`src/rtl/iir_biquad_tdm_if.sv`:
```
// iir_biquad_tdm_if -- sample stream, coefficient load and clear bundle for
// iir_biquad_tdm.
//   data_i/ch_i/valid_i/ready_o : input sample handshake (channel-tagged)
//   data_o/ch_o/valid_o         : filtered output, one-cycle strobe
//   coef_we_i/coef_sel_i/coef_data_i/coef_commit_i : shadow write + commit
//   clear_i                     : zero histories, abort in-flight sample
// slave = filter side, master = sample source / controller side.
interface iir_biquad_tdm_if #(
  parameter int DATA_W = 16,
  parameter int COEF_W = 18,
  parameter int NUM_CH = 2
);
  localparam int CH_W = (NUM_CH > 1) ? $clog2(NUM_CH) : 1;

  logic signed [DATA_W-1:0] data_i;
  logic [CH_W-1:0]          ch_i;
  logic                     valid_i;
  logic                     ready_o;
  logic signed [DATA_W-1:0] data_o;
  logic [CH_W-1:0]          ch_o;
  logic                     valid_o;
  logic                     coef_we_i;
  logic [2:0]               coef_sel_i;
  logic signed [COEF_W-1:0] coef_data_i;
  logic                     coef_commit_i;
  logic                     clear_i;

  modport slave (
    input  data_i, ch_i, valid_i, coef_we_i, coef_sel_i, coef_data_i,
           coef_commit_i, clear_i,
    output ready_o, data_o, ch_o, valid_o
  );

  modport master (
    output data_i, ch_i, valid_i, coef_we_i, coef_sel_i, coef_data_i,
           coef_commit_i, clear_i,
    input  ready_o, data_o, ch_o, valid_o
  );
endinterface

```
`src/rtl/iir_biquad_tdm.sv`:
```
// iir_biquad_tdm -- direct-form-I biquad shared across NUM_CH channels with a
// single multiply-accumulate unit (one tap per cycle, 7 cycles per sample).
//   y = (b0*x + b1*x1 + b2*x2 - a1*y1 - a2*y2) >>> FRAC, saturated to DATA_W.
// Ports:
//   clk_i   : clock
//   reset_i : synchronous active-high reset
//   bus     : iir_biquad_tdm_if.slave (sample in/out, coefficients, clear)
// Coefficients live in a shadow bank (written any time) and an active bank
// (used by the MAC); a commit copies shadow->active only when no sample is
// in flight, otherwise it is deferred to the end of the current sample.
module iir_biquad_tdm #(
  parameter int DATA_W = 16,
  parameter int COEF_W = 18,
  parameter int FRAC   = 16,
  parameter int NUM_CH = 2
) (
  input logic            clk_i,
  input logic            reset_i,
  iir_biquad_tdm_if.slave bus
);
  localparam int CH_W = (NUM_CH > 1) ? $clog2(NUM_CH) : 1;
  localparam int PW   = DATA_W + COEF_W;
  localparam int AW   = DATA_W + COEF_W + 3;

  localparam logic [CH_W:0]          NUM_CH_L = (CH_W+1)'(NUM_CH);
  localparam logic [COEF_W-1:0]      UNITY    = COEF_W'(1) << FRAC;
  localparam logic signed [AW-1:0]   SMAX     = AW'((64'sd1 <<< (DATA_W-1)) - 64'sd1);
  localparam logic signed [AW-1:0]   SMIN     = -SMAX - AW'(1);

  typedef enum logic [1:0] {S_IDLE, S_MAC, S_DONE} state_t;

  state_t                    state_q;
  logic [2:0]                tap_q;
  logic signed [DATA_W-1:0]  x_q;
  logic [CH_W-1:0]           ch_q;
  logic signed [AW-1:0]      acc_q;
  logic                      commit_pending_q;
  logic [4:0][COEF_W-1:0]    shadow_q, active_q;
  logic [NUM_CH-1:0][DATA_W-1:0] x1_q, x2_q, y1_q, y2_q;
  logic                      ready_q, valid_q;
  logic [DATA_W-1:0]         data_q;
  logic [CH_W-1:0]           ch_o_q;

  logic signed [COEF_W-1:0]  coef_op;
  logic signed [DATA_W-1:0]  samp_op;
  logic signed [PW-1:0]      prod;
  logic signed [AW-1:0]      prod_ext, acc_nxt, shifted;
  logic [DATA_W-1:0]         y_sat;
  logic                      accept;

  // Tap order b0,b1,b2,a1,a2; history of the channel being processed.
  always_comb begin
    coef_op = '0;
    samp_op = '0;
    case (tap_q)
      3'd0:    begin coef_op = active_q[0]; samp_op = x_q;         end
      3'd1:    begin coef_op = active_q[1]; samp_op = x1_q[ch_q];  end
      3'd2:    begin coef_op = active_q[2]; samp_op = x2_q[ch_q];  end
      3'd3:    begin coef_op = active_q[3]; samp_op = y1_q[ch_q];  end
      default: begin coef_op = active_q[4]; samp_op = y2_q[ch_q];  end
    endcase
  end

  assign prod     = coef_op * samp_op;
  assign prod_ext = {{(AW-PW){prod[PW-1]}}, prod};
  // Feedback taps are subtracted.
  assign acc_nxt  = (tap_q < 3'd3) ? acc_q + prod_ext : acc_q - prod_ext;
  assign shifted  = acc_q >>> FRAC;

  always_comb begin
    y_sat = shifted[DATA_W-1:0];
    if (shifted > SMAX)      y_sat = {1'b0, {(DATA_W-1){1'b1}}};
    else if (shifted < SMIN) y_sat = {1'b1, {(DATA_W-1){1'b0}}};
  end

  // Out-of-range channels are dropped without stalling the source.
  assign accept = (state_q == S_IDLE) && bus.valid_i && ({1'b0, bus.ch_i} < NUM_CH_L);

  always_ff @(posedge clk_i) begin
    if (reset_i) begin
      shadow_q <= '0;
      shadow_q[0] <= UNITY;
    end else if (bus.coef_we_i && bus.coef_sel_i <= 3'd4) begin
      shadow_q[bus.coef_sel_i] <= bus.coef_data_i;
    end
  end

  always_ff @(posedge clk_i) begin
    if (reset_i) begin
      state_q          <= S_IDLE;
      tap_q            <= '0;
      x_q              <= '0;
      ch_q             <= '0;
      acc_q            <= '0;
      commit_pending_q <= 1'b0;
      active_q         <= '0;
      active_q[0]      <= UNITY;
      x1_q             <= '0;
      x2_q             <= '0;
      y1_q             <= '0;
      y2_q             <= '0;
      ready_q          <= 1'b1;
      valid_q          <= 1'b0;
      data_q           <= '0;
      ch_o_q           <= '0;
    end else begin
      valid_q <= 1'b0;
      if (bus.clear_i) begin
        state_q <= S_IDLE;
        ready_q <= 1'b1;
        tap_q   <= '0;
        acc_q   <= '0;
        x1_q    <= '0;
        x2_q    <= '0;
        y1_q    <= '0;
        y2_q    <= '0;
        // Nothing is in flight after a clear, so a coincident commit is
        // treated like an idle commit.
        if (bus.coef_commit_i) active_q <= shadow_q;
      end else begin
        case (state_q)
          S_IDLE: begin
            if (accept) begin
              x_q     <= bus.data_i;
              ch_q    <= bus.ch_i;
              tap_q   <= '0;
              acc_q   <= '0;
              ready_q <= 1'b0;
              state_q <= S_MAC;
              // The accepted sample must see the old bank.
              if (bus.coef_commit_i) commit_pending_q <= 1'b1;
            end else if (bus.coef_commit_i) begin
              active_q <= shadow_q;
            end
          end
          S_MAC: begin
            acc_q <= acc_nxt;
            tap_q <= tap_q + 3'd1;
            if (tap_q == 3'd4) state_q <= S_DONE;
            if (bus.coef_commit_i) commit_pending_q <= 1'b1;
          end
          S_DONE: begin
            data_q       <= y_sat;
            ch_o_q       <= ch_q;
            valid_q      <= 1'b1;
            x2_q[ch_q]   <= x1_q[ch_q];
            x1_q[ch_q]   <= x_q;
            y2_q[ch_q]   <= y1_q[ch_q];
            y1_q[ch_q]   <= y_sat;
            if (commit_pending_q || bus.coef_commit_i) active_q <= shadow_q;
            commit_pending_q <= 1'b0;
            ready_q      <= 1'b1;
            state_q      <= S_IDLE;
          end
          default: begin
            state_q <= S_IDLE;
            ready_q <= 1'b1;
          end
        endcase
      end
    end
  end

  assign bus.ready_o = ready_q;
  assign bus.valid_o = valid_q;
  assign bus.data_o  = data_q;
  assign bus.ch_o    = ch_o_q;
endmodule

```
`src/flat_wrapper.sv`:
```
// flat-port wrapper written by rule: the top's interface ports become plain ports
module iir_biquad_tdm_flat 
#(
  parameter int DATA_W = 16,
  parameter int COEF_W = 18,
  parameter int FRAC   = 16,
  parameter int NUM_CH = 2
)
  (clk_i, reset_i, bus_data_i, bus_ch_i, bus_valid_i, bus_coef_we_i, bus_coef_sel_i, bus_coef_data_i, bus_coef_commit_i, bus_clear_i, bus_ready_o, bus_data_o, bus_ch_o, bus_valid_o);
  iir_biquad_tdm_if #(.DATA_W(DATA_W), .COEF_W(COEF_W), .NUM_CH(NUM_CH)) bus_i ();
  input logic clk_i;
  input logic reset_i;
  input wire logic [$bits(bus_i.data_i)-1:0] bus_data_i;
  input wire logic [$bits(bus_i.ch_i)-1:0] bus_ch_i;
  input wire logic [$bits(bus_i.valid_i)-1:0] bus_valid_i;
  input wire logic [$bits(bus_i.coef_we_i)-1:0] bus_coef_we_i;
  input wire logic [$bits(bus_i.coef_sel_i)-1:0] bus_coef_sel_i;
  input wire logic [$bits(bus_i.coef_data_i)-1:0] bus_coef_data_i;
  input wire logic [$bits(bus_i.coef_commit_i)-1:0] bus_coef_commit_i;
  input wire logic [$bits(bus_i.clear_i)-1:0] bus_clear_i;
  output wire logic [$bits(bus_i.ready_o)-1:0] bus_ready_o;
  output wire logic [$bits(bus_i.data_o)-1:0] bus_data_o;
  output wire logic [$bits(bus_i.ch_o)-1:0] bus_ch_o;
  output wire logic [$bits(bus_i.valid_o)-1:0] bus_valid_o;
  assign bus_i.data_i = bus_data_i;
  assign bus_i.ch_i = bus_ch_i;
  assign bus_i.valid_i = bus_valid_i;
  assign bus_i.coef_we_i = bus_coef_we_i;
  assign bus_i.coef_sel_i = bus_coef_sel_i;
  assign bus_i.coef_data_i = bus_coef_data_i;
  assign bus_i.coef_commit_i = bus_coef_commit_i;
  assign bus_i.clear_i = bus_clear_i;
  assign bus_ready_o = bus_i.ready_o;
  assign bus_data_o = bus_i.data_o;
  assign bus_ch_o = bus_i.ch_o;
  assign bus_valid_o = bus_i.valid_o;
  iir_biquad_tdm #(.DATA_W(DATA_W), .COEF_W(COEF_W), .FRAC(FRAC), .NUM_CH(NUM_CH)) u_core (.clk_i(clk_i), .reset_i(reset_i), .bus(bus_i));
endmodule
```
`config.mk`:
```
export PLATFORM = ihp-sg13g2
export DESIGN_NAME = iir_biquad_tdm_flat
export DESIGN_NICKNAME = d
export VERILOG_FILES = /design/src/rtl/iir_biquad_tdm_if.sv /design/src/rtl/iir_biquad_tdm.sv /design/src/flat_wrapper.sv
export SDC_FILE = /design/constraint.sdc
export NUM_CORES = 2
export LEC_CHECK = 0
export ABC_AREA = 0
export BUFFER_PORTS_ARGS = -buffer_cell sg13g2_buf_2
export CORE_MARGIN = 17
export CORE_UTILIZATION = 25
export CTS_CLUSTER_DIAMETER = 100
export CTS_CLUSTER_SIZE = 6
export DETAILED_ROUTE_END_ITERATION = 16
export PLACE_DENSITY_LB_ADDON = 0.12
export SLEW_MARGIN = 20
export SYNTH_ARGS = -nofsm -noshare
export SYNTH_HDL_FRONTEND = slang
export SYNTH_SLANG_ARGS = --single-unit
```
`constraint.sdc`:
```
create_clock -name clk_i -period 7.6 [get_ports clk_i]
set_clock_uncertainty 0.05 [all_clocks]
set_input_delay 0.76 -clock clk_i [delete_from_list [all_inputs] [get_ports clk_i]]
set_output_delay 0.76 -clock clk_i [all_outputs]
set_load 0.1 [all_outputs]
```
==> results.ini <==
[logic_synthesis]
synth_seq_area_share_pct = 26.5
syn_area_per_cell_sq_um = 12.4
synth_cells = 5765
synth_warnings = 1
synth_ff_type = dfrbpq_1
ys_seq_elements = 387
synthDistinctLibCells = 41
netlist_area_sq_um = 71600

[route]
drc_errors = 0
drt_iter0_drc = 2305
detail_route.wl_per_cell_um = 32.4
ant_nets = 0
drt-total-wl_mm = 209
drt-pass1-iter-count = 6
via_per_inst = 6.26
via_count = 40398

[clock_network]
cts.clk_slew.worst_paths_ps = 20
cts_tree = built
clock_latency_ps = 350
postCtsHoldBufs = 0
htreeDepth = 4
clockBufferDepth = 3
cts_root_buffer = buf_16
numCtsBuffers = 83
clock_sinks = 387

[floorplan]
die_w_um = 569
dieHeight_um = 569
tap_cells = 0
core_sq_um = 285000
start_util_pct = 25.1
std_cell_rows = 141
pin_count = 63
die-area_sq_um = 324000

[global_route]
grt-ovfl-total = 0
antenna_found_initial = 0
grt_pass1_vias = 39915
grt.total_usage_pct = 8.10
grt_max_degree = 17
grt_pass1_wl_mm = 304

[power]
ir_drop_uv = 8220
power_frac_clock_pct = 43.2
switching_power_mw = 1.25
fin_total_pwr_mw = 6.15
p_comb_share_pct = 11.2
switching_share_pct = 20.2
leakagePower_nw = 13000
seqPwrFrac_pct = 45.6
internal_power_mw = 4.89
p_per_area_nw_per_um2 = 76.7

[outcome]
violations = max-fanout violations
status = finished with violations

[sta]
rsz0062_at_grt = true
drv_fanout = 1
hold_viol_final = 0
hold_ws_ps = 238
setup-tns-final_ps = 0
drv_slew = 0
fmax_mhz = 139
setup_ws_ps = 400
maxSlewHeadroom_pct = 69.5
fin_crit_sh_pct = 94.7
tightestPinTransition_ps = 764
min_period_ps = 7200
setup_viol_count_final = 0

[critical_path]
end_kind = register
crit_type = reg -> reg
crit_required_ps = 7790
arrival_ps = 7390
critPathSlowestCell = mux4_1
cp_common_cell = o21ai_1
cp-start-kind = register
worst-path-max-fanout = 8
cpPeakStageDelay_ps = 300

[layout]
fin_util_pct = 28.2
instances_no_fill = 6457
layout.cells.most_common = nand2_1
final_cell_mix = nand2_1, buf_1, a21oi_1
syn_to_final_growth_pct = 12.1
finish.instance_area_sq_um = 80200
fillers = 20059
fin_nets = 6484
diodes = 0
drive_gt1_share_pct = 7.67

[place]
port_buffers = 62
placed_area_sq_um = 73400
pre_cts_ws_ps = -29.0
dp_hpwl_mm = 175
dp.cells = 6151
gp_congestion = 0.482

[job]
drv_cap = 0

[min_path]
min_path_type = reg -> reg

-- cell usage after synthesis (6+ instances only) --
library cell,n,share of area (%)
a21oi_1,644,8.2
or4_1,12,0.24
or2_1,61,0.77
inv_1,111,0.84
a22oi_1,131,2.0
mux2_1,77,2.0
buf_8,44,1.4
nor3_1,90,1.1
buf_2,109,1.4
nand2b_1,73,0.92
mux4_1,19,1.0
and4_1,37,0.75
xnor2_1,392,7.9
or3_1,73,1.3
nand3_1,155,2.0
and2_1,126,1.6
o21ai_1,433,5.5
nand4_1,96,1.5
xor2_1,137,2.8
a21o_1,110,2.0
dfrbpq_1,387,26
buf_1,510,5.2
nand3b_1,42,0.75
and3_1,39,0.69
a221oi_1,156,3.2
a21oi_2,8,0.16
nand2_1,1053,11
nand2_2,6,0.091
nor2b_1,51,0.65
nor2_1,464,4.7
buf_4,65,1.3
nor3_2,7,0.16
nor4_1,32,0.49
-- layout make-up --
type / instances / area, sq um / area share, %
clock buffers: 97 / 4400 / 5.48
inverters: 114 / 630 / 0.785
flip-flops and latches: 387 / 19000 / 23.6
multi-input cells: 4532 / 45600 / 56.8
tie cells: 387 / 2810 / 3.50
repair buffers: 935 / 7810 / 9.73
clock inverters: 5 / 34.5 / 0.0430
-- registers in the layout (all words and copies together) (netlist names), 32 cells and up --
register / cells
u_core.y1_q: 32
u_core.shadow_q: 90
u_core.x2_q: 32
u_core.y2_q: 32
u_core.acc_q: 37
u_core.active_q: 90
u_core.x1_q: 32
-- kinds of logic after synthesis --
logic type / Yosys count / synth area share [%]
buf+inv: 845 / 10.4
compound gates: 1483 / 20.9
flops: 387 / 26.5
xor+xnor: 529 / 10.7
simple gates: 2423 / 28.5
mux: 97 / 2.99
other cells: 1 / 0.0101
-- power groups by stage --
stage | clock, mW | combinational [mW] | sequential [mW]
floorplan | 0 | 0.483 | 2.82
global placement | 0 | 0.669 | 2.83
detailed placement | 0 | 0.667 | 2.83
CTS | 2.69 | 0.671 | 2.80
global route | 2.78 | 0.774 | 2.80
finish | 2.66 | 0.691 | 2.80
-- worst max-delay path: cells and delay by family, from the launching register on --
family                    cells  cell delay (ps)
muxes                         2              550
xor gates and xnor gates      2              310
DFF                           1              260
and+or+nand+nor              15             1860
buffers and inverters         9             1020
AOI/OAI and AO/OA            22             3060
-- worst paths after layout --
path / start / end / slack, ps / cells past startpoint
worst min-delay path: u_core.x1_q[27] / u_core.x2_q[27] / 240 / 2
worst max-delay path: u_core.tap_q[1] / u_core.acc_q[33] / 400 / 50
worst max register to register: u_core.tap_q[1] / u_core.acc_q[33] / 400 / 50
worst min register to register: u_core.x1_q[27] / u_core.x2_q[27] / 240 / 2
-- per-layer routing --
metal   track usage, %  up-vias  wire length, um
Metal5          0.0340        -              311
Metal4           0.341       18             7370
Metal3            13.2      884            92700
Metal2            19.4    18668           109000
Metal1               -    20828                -
-- timing repair --
action,CTS,global route
resized for setup,8,148
setup buffers,19,186
pin swaps,16,179
setup endpoints to repair,5,9
Power figures use the tool's default switching activity.
